==> config.mk <==
export PLATFORM = ihp-sg13g2
export DESIGN_NAME = mem_port_arbiter
export DESIGN_NICKNAME = d
export VERILOG_FILES = /design/src/rtl/mem_port_arbiter.sv
export SDC_FILE = /design/constraint.sdc
export NUM_CORES = 1
export LEC_CHECK = 0
export BUFFER_PORTS_ARGS = -buffer_cell sg13g2_buf_2
export CAP_MARGIN = 20
export CORE_MARGIN = 35
export CORE_UTILIZATION = 25
export DETAILED_ROUTE_END_ITERATION = 12
export HOLD_SLACK_MARGIN = 0.08
export SETUP_SLACK_MARGIN = 0.05
export SYNTH_ARGS = -nofsm -noshare
export SYNTH_HDL_FRONTEND = slang
export SYNTH_SLANG_ARGS = --single-unit
==> constraint.sdc <==
create_clock -name clock -period 1.45 [get_ports clock]
set_clock_uncertainty 0.1 [all_clocks]
set_input_delay 0.29 -clock clock [delete_from_list [all_inputs] [get_ports clock]]
set_output_delay 0.29 -clock clock [all_outputs]
set_load 0.1 [all_outputs]
==> src/rtl/mem_port_arbiter.sv <==
// rtl/mem_port_arbiter.sv - fair fetch/data arbiter for a single-port 32-bit word memory
// Grants one transfer at a time, runs the memory handshake with timeout, returns a one-cycle ack.
module mem_port_arbiter #(
  parameter int ADDR_W  = 10,
  parameter int TIMEOUT = 15
) (
  input  logic              clock,
  input  logic              reset_n,
  input  logic              i_req,
  input  logic [31:0]       i_addr,
  output logic              i_ack,
  output logic [31:0]       i_rdata,
  output logic              i_err,
  input  logic              d_req,
  input  logic              d_we,
  input  logic [3:0]        d_be,
  input  logic [31:0]       d_addr,
  input  logic [31:0]       d_wdata,
  output logic              d_ack,
  output logic [31:0]       d_rdata,
  output logic              d_err,
  output logic              mem_req,
  output logic              mem_we,
  output logic [3:0]        mem_be,
  output logic [ADDR_W-1:0] mem_addr,
  output logic [31:0]       mem_wdata,
  input  logic [31:0]       mem_rdata,
  input  logic              mem_ack
);

  typedef enum logic [1:0] {IDLE = 2'd0, MEM = 2'd1, RESP = 2'd2} state_t;

  localparam int CNT_W = $clog2(TIMEOUT + 1);
  localparam logic [CNT_W-1:0] CNT_LAST = CNT_W'(TIMEOUT - 1);

  state_t            state, next_state;
  logic              last_d;
  logic              sel_d;
  logic              we_q;
  logic [3:0]        be_q;
  logic [ADDR_W-1:0] addr_q;
  logic [31:0]       wdata_q;
  logic [CNT_W-1:0]  wait_cnt;

  logic              grant_any, grant_d, addr_bad, timed_out;
  logic [31:0]       win_addr;
  logic              resp_fire, resp_d, resp_err;
  logic [31:0]       resp_data;

  // On a tie the port that was not served last wins; last_d resets to fetch.
  always_comb begin
    grant_any = i_req | d_req;
    grant_d   = d_req & (~i_req | ~last_d);
    win_addr  = grant_d ? d_addr : i_addr;
    addr_bad  = (win_addr[1:0] != 2'b00) || (win_addr[31:ADDR_W+2] != '0);
    timed_out = (wait_cnt == CNT_LAST);
  end

  always_ff @(posedge clock or negedge reset_n) begin
    if (!reset_n) state <= IDLE;
    else          state <= next_state;
  end

  // resp_fire loads the granted port's response registers as the FSM enters RESP.
  always_comb begin
    next_state = state;
    resp_fire  = 1'b0;
    resp_d     = sel_d;
    resp_err   = 1'b0;
    resp_data  = '0;
    case (state)
      IDLE: begin
        if (grant_any) begin
          resp_d = grant_d;
          if (addr_bad) begin
            next_state = RESP;
            resp_fire  = 1'b1;
            resp_err   = 1'b1;
          end else begin
            next_state = MEM;
          end
        end
      end
      MEM: begin
        if (mem_ack) begin
          next_state = RESP;
          resp_fire  = 1'b1;
          resp_data  = we_q ? '0 : mem_rdata;
        end else if (timed_out) begin
          next_state = RESP;
          resp_fire  = 1'b1;
          resp_err   = 1'b1;
        end
      end
      RESP:    next_state = IDLE;
      default: next_state = IDLE;
    endcase
  end

  always_ff @(posedge clock or negedge reset_n) begin
    if (!reset_n) begin
      last_d   <= 1'b0;
      sel_d    <= 1'b0;
      we_q     <= 1'b0;
      be_q     <= '0;
      addr_q   <= '0;
      wdata_q  <= '0;
      wait_cnt <= '0;
      i_ack    <= 1'b0;
      i_rdata  <= '0;
      i_err    <= 1'b0;
      d_ack    <= 1'b0;
      d_rdata  <= '0;
      d_err    <= 1'b0;
    end else begin
      i_ack <= 1'b0;
      d_ack <= 1'b0;
      if (state == IDLE && grant_any) begin
        sel_d   <= grant_d;
        addr_q  <= win_addr[ADDR_W+1:2];
        we_q    <= grant_d & d_we;
        be_q    <= (grant_d & d_we) ? d_be : 4'hF;
        wdata_q <= grant_d ? d_wdata : '0;
      end
      if (state == MEM && next_state == MEM) wait_cnt <= wait_cnt + 1'b1;
      else                                   wait_cnt <= '0;
      if (state == RESP) last_d <= sel_d;
      if (resp_fire) begin
        if (resp_d) begin
          d_ack   <= 1'b1;
          d_rdata <= resp_data;
          d_err   <= resp_err;
        end else begin
          i_ack   <= 1'b1;
          i_rdata <= resp_data;
          i_err   <= resp_err;
        end
      end
    end
  end

  assign mem_req   = (state == MEM);
  assign mem_we    = we_q;
  assign mem_be    = be_q;
  assign mem_addr  = addr_q;
  assign mem_wdata = wdata_q;

endmodule

==> results of run 1 <==
cell usage in the layout, fill, tap and decap left out, types with 9 or more instances in the layout:
cell and n:
dlygate4sd3_1 70, buf_4 10, dfrbpq_1 123, buf_1 36, nor2_1 46, mux2_1 21
and2_1 35, nand2_1 9, buf_16 17, buf_2 273, buf_8 42, inv_1 46
a22oi_1 66, a21o_1 32
through the flow:
step	setup WS, ns	TNS, ns	instances	util (%)
2_1_floorplan	0.0531	0	444	-
3_3_place_gp	-0.221	-10.28	746	33.4
4_1_cts	0.0592	0	870	40.7
3_5_place_dp	-0.228	-9.73	746	33.4
5_1_grt	0.0528	0	870	40.8
6_report	0.151	0	870	40.8
worst reg2reg max path, stage delays in order (launching register included):
cell and delay [ns]:
dfrbpq_1 0.20, nand2_1 0.12, o21ai_1 0.17, and2_1 0.14
a22oi_1 0.11, buf_8 0.11, buf_2 0.11, a21o_1 0.13
state kept, by name, indices dropped and copies added, names as in the netlist:
register and cells:
mem_wdata 32, i_ack 1, d_ack 1, i_err 1
mem_be 4, last_d 1, d_rdata 32, d_err 1
wait_cnt 4, state 2, mem_we 1, sel_d 1
mem_addr 10, i_rdata 32
power groups by stage:
stage / clock network, W / registers (W) / logic [W]
finish: 0.00458 / 0.00501 / 0.00183
detailed placement: 0 / 0.00504 / 0.00173
global placement: 0 / 0.00504 / 0.00172
global route: 0.00482 / 0.00503 / 0.00193
CTS: 0.00464 / 0.00501 / 0.00185
floorplan: 0 / 0.00586 / 0.000311
logic make-up (layout without fill, tap and decap cells):
| group | Yosys count | in the layout |
|---|---|---|
| flip-flops | 123 | 123 |
| AND/OR/NAND/NOR | 120 | 120 |
| AO/OA/AOI/OAI | 109 | 109 |
| buffers and inverters | 69 | 495 |
| multiplexers | 21 | 21 |
| XOR/XNOR | 2 | 2 |
path summary, 6_finish.rpt:
kind,endpoint,start,cells past startpoint,slack [ns]
min in group asynchronous,mem_wdata[29],reset_n,1,0.15
max,mem_req,state[1],3,0.15
max reg2reg,d_rdata[16],wait_cnt[1],7,0.15
min reg2reg,mem_be[0],mem_be[0],2,0.18
min,mem_we,d_we,3,0.09
max in group asynchronous,i_rdata[12],reset_n,3,0.70
metal layers:
layer | share of wire, % | track usage, % | routed length (um) | up-vias
Metal2 | 54 | 14.9 | 17000 | 2284
Metal5 | 0 | 0 | 0 | -
Metal1 | - | - | - | 2487
Metal3 | 43 | 9.26 | 13500 | 87
Metal4 | 3.1 | 0.129 | 984 | 0
timing repair:
item,4_1_cts,5_1_grt
hold buffers,70,0
resized for setup,0,7
endpoints found under the setup margin,0,23
endpoints found under the hold margin,103,0
cell type report:
class	count	area, um^2	share of cell area (%)
multi-input cells	252	2730	18.5
flip-flops and latches	123	6030	40.7
inverters	42	230	1.56
clock buffers	49	1500	10.2
clock inverters	5	27.2	0.184
repair buffers	399	4280	28.9
==> summary.txt, run 1 <==
Global routing
  • First-pass GRT wire length: 43,800 um
  • Largest net degree at the start of global routing: 17
  • Vias in the first global route: 5,165
  • Total congestion overflow: 0
  • GRT Total Usage: 5.92%
  • Initial antenna violation count: 0

Place
  • Placed cell area: 12,100 um^2
  • IO buf count: 253
  • Final GP Congestion: 0.570
  • HPWL after DPL: 25,100 um

Logic synthesis
  • Mean Syn Cell Area: 20.9 um^2
  • Post-synth top cells: 123 x dfrbpq_1, 66 x a22oi_1, 46 x nor2_1
  • Multiplexer share of the synthesized area: 4.11%
  • Ys flop type: dfrbpq_1
  • Compound-cell area share of the yosys netlist: 13.2%
  • Syn Nets: 582
  • Seq/Total Area, Yosys: 65.1%
  • Cells after synthesis: 444
  • Post-synthesis xor/xnor area fraction: 0.314%
  • Simple-gate share of the synthesized area: 11.9%
  • #FFs+latches synth: 123
  • Largest family of logic cells by synthesized area: compound AO/OA/AOI/OAI gates
  • Synth area leader: dfrbpq_1
  • Post-synth top area share: 65.1%
  • Mapped cell area: 9260 um^2
  • Top-count cell post-synth: dfrbpq_1
  • Synth Warn #: 1
  • Post-synth cell types: 27
  • Top cells by area, synth: dfrbpq_1 65%, a22oi_1 7.7%, a21o_1 4.4%, mux2_1 4.1%, nor2_1 3.6%

Final layout
  • Nets: 1,005
  • Layout fillers: 2,179
  • Ant. Diodes: 0
  • Fin area: 14,800 um^2
  • Fraction of layout cells with a size suffix above 1: 40.2%
  • Area grow syn2layout: 59.8%

Critical path
  • Family with the most delay on the worst path: buffers and inverters
  • Crit Path Class: reg2out
  • Critical path cell sequence: nand2b_1 -> inv_2 -> buf_4
  • CP max stage delay: 0.18 ns
  • Startpoint type of the worst setup path: flip-flop
  • CP bufs+invs: 2
  • Arr. time, crit path: 0.91 ns
  • CP required: 1.06 ns
  • Crit-path max FO: 3
  • Slowest CP cell: dfrbpq_1
  • Crit. End Element: output pin

STA
  • Final Max Tran Viols: 0
  • Tmin final: 1.30 ns
  • Final setup violating endpoints: 0
  • Final Hold Fails: 0
  • Rel. slew slack: 89.8%
  • Slew @ Worst Pin: 0.255 ns
  • Hold_ws: 0.0949 ns
  • Tcrit/Tclk final: 89.6%
  • Fmax: 0.770 GHz
  • RSZ-0062 raised after global routing: false
  • Max-fanout violation count: 1

Drt
  • Via density: 5.58
  • Routed WL per cell: 36.2 um
  • DRT Wirelength: 31,500 um
  • ANT nets after route: 0
  • Initial drt markers: 331
  • Via count: 4,858
  • Drt drc: 0
  • First drt pass iteration count: 4

Outcome
  • Status: finished with violations
  • Violated checks: max-fanout violations

Clock tree
  • # clock sinks: 123
  • CTS buffer count: 49
  • H-tree depth: 5
  • Max Root-Sink Buffers: 3
  • Post-CTS Setup Inserts: 0
  • CTS tree: built
  • Clk Latency, worst-skew pair: 0.36 ns
  • CTS root buf: buf_8
  • Clk pin slew, worst setup/hold paths: 0.02 ns

Power and ir drop
  • Leakage: 1480 nW
  • Maximum vdd ir drop: 15.7 mV
  • Sequential share of power: 43.8%
  • Sw frac: 23.3%
  • Net Switching: 0.00266 W
  • Internal power: 0.00876 W
  • Clock network fraction of total power: 40.1%
  • Combinational Power Share: 16.1%
  • Pwr Density: 772 nW/um^2
  • Total power: 0.0114 W

Job
  • Max-cap violations: 0

Floorplan
  • Tap Cells: 0
  • # rows: 50
  • Initial Utilization: 25.5%
  • Core area: 36,300 um^2
  • Io pins: 254
  • Die ar.: 68,900 um^2
  • DIE HEIGHT: 262 um
  • Die Width: 262 um

Worst hold path
  • Hold crit path type: in2reg
No activity file was read; power rests on OpenSTA's default activity.
==> run 2: changes to the inputs <==
ABC_AREA = 1   (was default)
PLACE_DENSITY = 0.6   (was default)
==> run 2 against run 1 <==
The flow still finishes with violations (max-fanout violations). Flip-flop and latch count did not move. Fmax down 1.4%. Power up 3.7%. Synthesized cell count rose by 50%. Via count rose by 21%. Synthesized area grew 15%. Combinational power increased by 22%. Largest cell class unchanged.
==> summary.txt, run 2 <==
Outcome
  • Status: finished with violations
  • Violated checks: max-fanout violations

Global routing
  • Total congestion overflow: 0 (unchanged)
  • First-pass GRT wire length: 51,300 um (+17%)
  • Vias in the first global route: 6,212 (+20%)
  • Initial antenna violation count: 0 (unchanged)
  • Largest net degree at the start of global routing: 17 (unchanged)
  • GRT Total Usage: 6.14% (+0.22 points)

Drt
  • ANT nets after route: 0 (unchanged)
  • Via count: 5,870 (+21%)
  • DRT Wirelength: 36,200 um (+15%)
  • Via density: 5.24 (-6.1%)
  • Initial drt markers: 224 (-32%)
  • Routed WL per cell: 32.3 um (-11%)
  • Drt drc: 0 (unchanged)
  • First drt pass iteration count: 4 (unchanged)

Logic synthesis
  • Synth area leader: dfrbpq_1
  • Post-synth top area share: 56.8% (-8.3 points)
  • Mean Syn Cell Area: 16.0 um^2 (-23%)
  • Synth Warn #: 1 (unchanged)
  • Mapped cell area: 10,600 um^2 (+15%)
  • Seq/Total Area, Yosys: 56.8% (-8.3 points)
  • Top cells by area, synth: dfrbpq_1 57%, nand2_1 11%, nand3_1 5.7%, inv_1 4.7%, nand2_2 3.5%
  • Post-synth cell types: 25 (-7.4%)
  • Post-synth top cells: 163 x nand2_1, 123 x dfrbpq_1, 92 x inv_1
  • #FFs+latches synth: 123 (unchanged)
  • Ys flop type: dfrbpq_1
  • Syn Nets: 803 (+38%)
  • Cells after synthesis: 665 (+50%)
  • Top-count cell post-synth: nand2_1

Critical path
  • Reg2reg setup slack: 0.13 ns (-0.02 ns)
  • Crit. End Element: flip-flop
  • Crit-path max FO: 7 (+4)
  • Arr. time, crit path: 1.46 ns (+0.55 ns)
  • RR Startpoint: state[0]
  • Crit Path Class: reg2reg
  • Critical path launch point: state[0]
  • CP max stage delay: 0.19 ns (about the same)
  • Slowest CP cell: dfrbpq_1
  • Startpoint type of the worst setup path: flip-flop
  • Critical path cell sequence: inv_1 -> nor2_2 -> inv_1 -> buf_1 -> buf_1 -> nor3_1 -> nand3_1 -> nand2_1
  • CP required: 1.59 ns (+0.53 ns)

STA
  • Final setup TNS: 0 ns (unchanged)
  • Slew @ Worst Pin: 0.250 ns (-0.00507 ns)
  • Max-fanout violation count: 1 (unchanged)
  • Tcrit/Tclk final: 90.9% (+1.3 points)
  • Rel. slew slack: 90.0% (+0.20 points)
  • Final Hold Fails: 0 (unchanged)
  • RSZ-0062 raised after global routing: true
  • Fmax: 0.759 GHz (-1.4%)
  • Final Max Tran Viols: 0 (unchanged)
  • Tmin final: 1.32 ns (+0.0189 ns)
  • Final setup violating endpoints: 0 (unchanged)

Power and ir drop
  • Internal power: 0.00893 W (+1.9%)
  • Maximum vdd ir drop: 16.5 mV (+4.9%)
  • Total power: 0.0119 W (+3.7%)
  • Leakage: 1690 nW (+15%)
  • Sequential share of power: 42.2% (-1.6 points)
  • Net Switching: 0.00292 W (+9.7%)
  • Combinational Power Share: 18.9% (+2.8 points)
  • Sw frac: 24.6% (+1.3 points)
  • Pwr Density: 717 nW/um^2 (-7.0%)
  • Clock network fraction of total power: 38.9% (-1.2 points)

Worst hold path
  • Hold crit path type: in2reg
  • Worst Min Path Start: mem_rdata[27]

Floorplan
  • DIE HEIGHT: 276 um (+5.2%)
  • Tap Cells: 0 (unchanged)
  • Die ar.: 76,200 um^2 (+11%)
  • Die Width: 276 um (+5.2%)
  • # rows: 53 (+6.0%)
  • Initial Utilization: 25.7% (+0.20 points)
  • Core area: 41,300 um^2 (+14%)
  • Io pins: 254 (unchanged)

Final layout
  • Most common cell after layout, fill and taps aside: buf_2
  • Final Non-Filler Cells: 1,120 (+29%)
  • Area of the multi-input gates: 3490 um^2 (+28%)
  • Fraction of layout cells with a size suffix above 1: 37.1% (-3.2 points)
  • Area grow syn2layout: 55.6%
  • Layout fillers: 2,523 (+16%)
  • Fin area: 16,500 um^2 (+12%)
  • Seq. cell area: 6030 um^2 (about the same)
  • Most frequent cells in the layout: 276 x buf_2, 160 x nand2_1, 122 x dfrbpq_1, 97 x inv_1, 73 x dlygate4sd3_1
  • Nets: 1,255 (+25%)
  • Ant. Diodes: 0 (unchanged)

Place
  • Placed cell area: 13,600 um^2 (+13%)
  • Placed insts: 987 (+32%)
  • Final GP Congestion: 0.591 (+3.6%)
  • HPWL after DPL: 28,000 um (+11%)
  • IO buf count: 253 (unchanged)

Clock tree
  • H-tree depth: 5 (unchanged)
  • CTS buffer count: 49 (unchanged)
  • CTS tree: built
  • Max Root-Sink Buffers: 3 (unchanged)
  • CTS root buf: buf_8
  • Clk pin slew, worst setup/hold paths: 0.02 ns (about the same)
  • Clk Latency, worst-skew pair: 0.36 ns (about the same)
  • # clock sinks: 123 (unchanged)

Job
  • Max-cap violations: 0 (unchanged)
==> run 2: kinds of logic (layout without fill, tap and decap cells) <==
kind of cell / after synthesis / count (layout) / share of synthesized area (%)
AOI/OAI and AO/OA: 62 / 62 / 5.64
xor gates and xnor gates: 1 / 1 / 0.137
buffers and inverters: 136 / 591 / 10.7
DFF: 123 / 123 / 56.8
muxes: 1 / 1 / 0.171
and+or+nand+nor: 342 / 342 / 26.6
==> run 2: power by group through the flow <==
stage	sequential [W]	combinational (W)	clock [W]
2_1_floorplan	0.00584	0.000523	0
3_3_place_gp	0.00502	0.00207	0
3_5_place_dp	0.00502	0.00208	0
4_1_cts	0.00499	0.00220	0.00466
5_1_grt	0.00501	0.00237	0.00486
6_report	0.00500	0.00224	0.00461
==> run 2: final timing paths <==
kind                       cells after the start           end
max in group asynchronous                      5  mem_wdata[5]
min                                            5   d_rdata[27]
max reg2reg                                    8   d_rdata[24]
min reg2reg                                    2   d_rdata[31]
min in group asynchronous                      2   d_rdata[19]
max                                            8   d_rdata[24]
==> run 2: cell type report <==
class,count,area share [%]
Sequential cell,123,36.5
Timing Repair Buffer,443,29.9
Multi-Input combinational cell,406,21.1
Clock buffer,49,9.10
Inverter,94,3.19
Clock inverter,5,0.165
==> run 2: critical path, delay by kind of cell (launching register included) <==
| family | cells | cell delay [ns] |
|---|---|---|
| buffers and inverters | 4 | 0.42 |
| flip-flops | 1 | 0.19 |
| AND/OR/NAND/NOR | 4 | 0.49 |
==> run 2: timing repair <==
item,4_1_cts,5_1_grt
hold endpoints to repair,65,1
pin swaps,0,4
hold buffers,72,1
gates resized for setup,1,22
setup buffers,0,6
endpoints found under the setup margin,1,93
==> run 2: routing by layer <==
metal	wire [um]	global-route usage [%]
Metal5	1	0
Metal4	341	0
Metal3	16400	10.1
Metal2	19400	14.9
==> run 2: through the flow <==
step / utilization, % / hold WS, ns / setup slack [ns]
2_1_floorplan: - / 0.159 / 0.0586
3_3_place_gp: 33.0 / 0.174 / -0.0930
3_5_place_dp: 33.0 / 0.178 / -0.111
4_1_cts: 39.6 / 0.0802 / 0.0572
5_1_grt: 40.0 / 0.0831 / 0.0348
6_report: 40.0 / 0.0930 / 0.132
==> run 3: changes to the inputs <==
PLACE_DENSITY = 0.56   (was 0.6)
==> run 3 against run 2 <==
The flow still finishes with violations (max-fanout violations). Core utilization is 0.12 points higher. Final cell count is 0.98% higher. Die area is the same. Flip-flop and latch count unchanged. Clock power about the same. Non-clock buffer count rose by 11. Sequential share of layout area down 0.10 points. Routed wire length grew 0.88%. Count of clock-buffer cells in the layout unchanged. Power barely moved. Critical path type unchanged. Largest power group unchanged.
==> summary.txt, run 3 (synthesized netlist as in run 2, its figures left out) <==
STA
  • Final Max Tran Viols: 0 (unchanged)
  • Rel. slew slack: 89.9% (-0.16 points)
  • RSZ-0062 raised after global routing: true
  • Slew @ Worst Pin: 0.254 ns (+0.00390 ns)
  • Tmin final: 1.34 ns (+0.0202 ns)
  • Final Hold Fails: 0 (unchanged)
  • Hold_ws: 0.0897 ns (-0.00332 ns)
  • Tcrit/Tclk final: 92.3% (+1.4 points)
  • Fmax: 0.747 GHz (-1.5%)
  • Max-fanout violation count: 1 (unchanged)
  • Final setup violating endpoints: 0 (unchanged)

Global routing
  • GRT Total Usage: 6.20% (+0.068 points)
  • Total congestion overflow: 0 (unchanged)
  • Initial antenna violation count: 0 (unchanged)
  • Vias in the first global route: 6,356 (+2.3%)
  • First-pass GRT wire length: 51,600 um (+0.70%)
  • Largest net degree at the start of global routing: 17 (unchanged)

Critical path
  • Critical path launch point: state[1]
  • Arr. time, crit path: 1.49 ns (+0.03 ns)
  • RR Startpoint: state[1]
  • Startpoint type of the worst setup path: flip-flop
  • CP required: 1.60 ns (about the same)
  • RR Endpoint: mem_addr[9]
  • CP dominant cell by count: buf_4
  • Slowest CP cell: dlygate4sd3_1
  • Crit-path max FO: 8 (+1)
  • CP endpoint: mem_addr[9]
  • Crit. End Element: flip-flop
  • Critical path cell sequence: nor2_2 -> o21ai_1 -> buf_4 -> buf_4 -> buf_4 -> a21oi_1 -> a22oi_1 -> dlygate4sd3_1
  • CP max stage delay: 0.38 ns (+0.19 ns)
  • Reg2reg setup slack: 0.11 ns (-0.02 ns)
  • Crit Path Class: reg2reg
  • Reg2Reg Depth: 8 (unchanged)

Place
  • HPWL after DPL: 29,000 um (+3.7%)
  • Final GP Congestion: 0.588 (-0.56%)
  • IO buf count: 253 (unchanged)

Drt
  • Drt drc: 0 (unchanged)
  • Via density: 5.28 (+0.71%)
  • Routed WL per cell: 32.3 um (about the same)
  • Initial drt markers: 238 (+6.3%)
  • ANT nets after route: 0 (unchanged)
  • First drt pass iteration count: 4 (unchanged)
  • DRT Wirelength: 36,500 um (+0.88%)
  • Via count: 5,970 (+1.7%)

Worst hold path
  • Hold crit path type: in2reg

Clock tree
  • CTS tree: built
  • Clk Latency, worst-skew pair: 0.37 ns (about the same)
  • Clk pin slew, worst setup/hold paths: 0.02 ns (about the same)
  • # clock sinks: 123 (unchanged)
  • Max Root-Sink Buffers: 3 (unchanged)
  • CTS root buf: buf_8
  • CTS buffer count: 49 (unchanged)
  • H-tree depth: 5 (unchanged)

Power and ir drop
  • Leakage: 1680 nW (-0.79%)
  • Pwr Density: 715 nW/um^2 (-0.39%)
  • Sequential share of power: 42.2% (about the same)
  • Net Switching: 0.00291 W (-0.52%)
  • Clock network fraction of total power: 38.8% (about the same)
  • Maximum vdd ir drop: 11.9 mV (-28%)
  • Combinational Power Share: 19.0% (about the same)
  • Total power: 0.0118 W (about the same)
  • Internal power: 0.00893 W (about the same)
  • Sw frac: 24.5% (-0.11 points)

Floorplan
  • Core area: 41,300 um^2 (unchanged)
  • Tap Cells: 0 (unchanged)
  • DIE HEIGHT: 276 um (unchanged)
  • Die ar.: 76,200 um^2 (unchanged)
  • Io pins: 254 (unchanged)
  • # rows: 53 (unchanged)
  • Initial Utilization: 25.7% (unchanged)
  • Die Width: 276 um (unchanged)

Outcome
  • Status: finished with violations
  • Violated checks: max-fanout violations

Final layout
  • Nets: 1,266 (+0.88%)
  • Final core occ: 40.2% (+0.12 points)
  • Most common cell after layout, fill and taps aside: buf_2
  • Ant. Diodes: 0 (unchanged)
  • Area grow syn2layout: 56.1%
  • Most frequent cells in the layout: 294 x buf_2, 160 x nand2_1, 121 x dfrbpq_1, 97 x inv_1, 73 x dlygate4sd3_1
  • Fraction of layout cells with a size suffix above 1: 38.6% (+1.6 points)

Job
  • Max-cap violations: 0 (unchanged)
## run 3: cell count changes in the layout (fill, tap and decap cells not counted)
cell      delta
buf_2       +18
nor3_1       -8
nor3_2       +8
buf_8        -6
buf_1        -2
buf_4        +2
buf_16       -1
dfrbpq_1     -1
dfrbpq_2     +1
## run 3: worst min path at each step
stage               cells past startpoint  slack (ns)     endpoint           from
floorplan                               1        0.16  wait_cnt[0]    wait_cnt[0]
global placement                        2        0.17  d_rdata[20]    d_rdata[20]
detailed placement                      1        0.18  wait_cnt[0]    wait_cnt[0]
CTS                                     5        0.08  i_rdata[10]  mem_rdata[10]
global route                            5        0.08  i_rdata[17]  mem_rdata[17]
finish                                  5        0.09   d_rdata[1]   mem_rdata[1]
## run 3: final cells by class
type                    count  area [um^2]
inverters                  94          526
repair buffers            454         4930
multi-input cells         406         3550
clock inverters             5         27.2
fillers                  2560        24700
flip-flops and latches    123         6030
clock buffers              49         1500
## run 3: power by group through the flow
stage	logic, W	clock network [W]	registers [W]
after floorplan	0.000523	0	0.00584
after global placement	0.00203	0	0.00502
after detailed placement	0.00203	0	0.00503
after CTS	0.00219	0.00465	0.00500
after global routing	0.00239	0.00484	0.00502
final	0.00225	0.00459	0.00500
## run 3: worst max-delay path, delay by kind of cell, from the launching register on
kind,cells,cell delay [ns]
buffers and inverters,4,0.74
flip-flops,1,0.19
AND/OR/NAND/NOR,1,0.03
AO/OA/AOI/OAI,3,0.15
## run 3: timing repair
action | CTS | global route
pin swaps | 0 | 9
endpoints found under the setup margin | 34 | 77
hold buffers | 68 | 5
hold endpoints to repair | 61 | 6
setup buffers | 0 | 7
gates resized for setup | 8 | 37
## run 3: routing by layer
layer | global-route usage, % | vias up | wire length, um | share of wire [%]
Metal5 | 0 | - | 6 | 0.016
Metal4 | 0 | 2 | 459 | 1.3
Metal3 | 10.4 | 87 | 16700 | 46
Metal2 | 14.8 | 2762 | 19300 | 53
Metal1 | - | 3119 | - | -
## run 3: per-stage QoR
step / cell area (um^2) / setup TNS, ns / cells / worst slack [ns]
2_1_floorplan: 10600 / 0 / 665 / 0.0586
3_3_place_gp: 13600 / -3.08 / 995 / -0.101
3_5_place_dp: 13600 / -9.71 / 997 / -0.317
4_1_cts: 16200 / 0 / 1119 / 0.0634
5_1_grt: 16600 / 0 / 1131 / 0.0309
6_report: 16600 / 0 / 1131 / 0.112
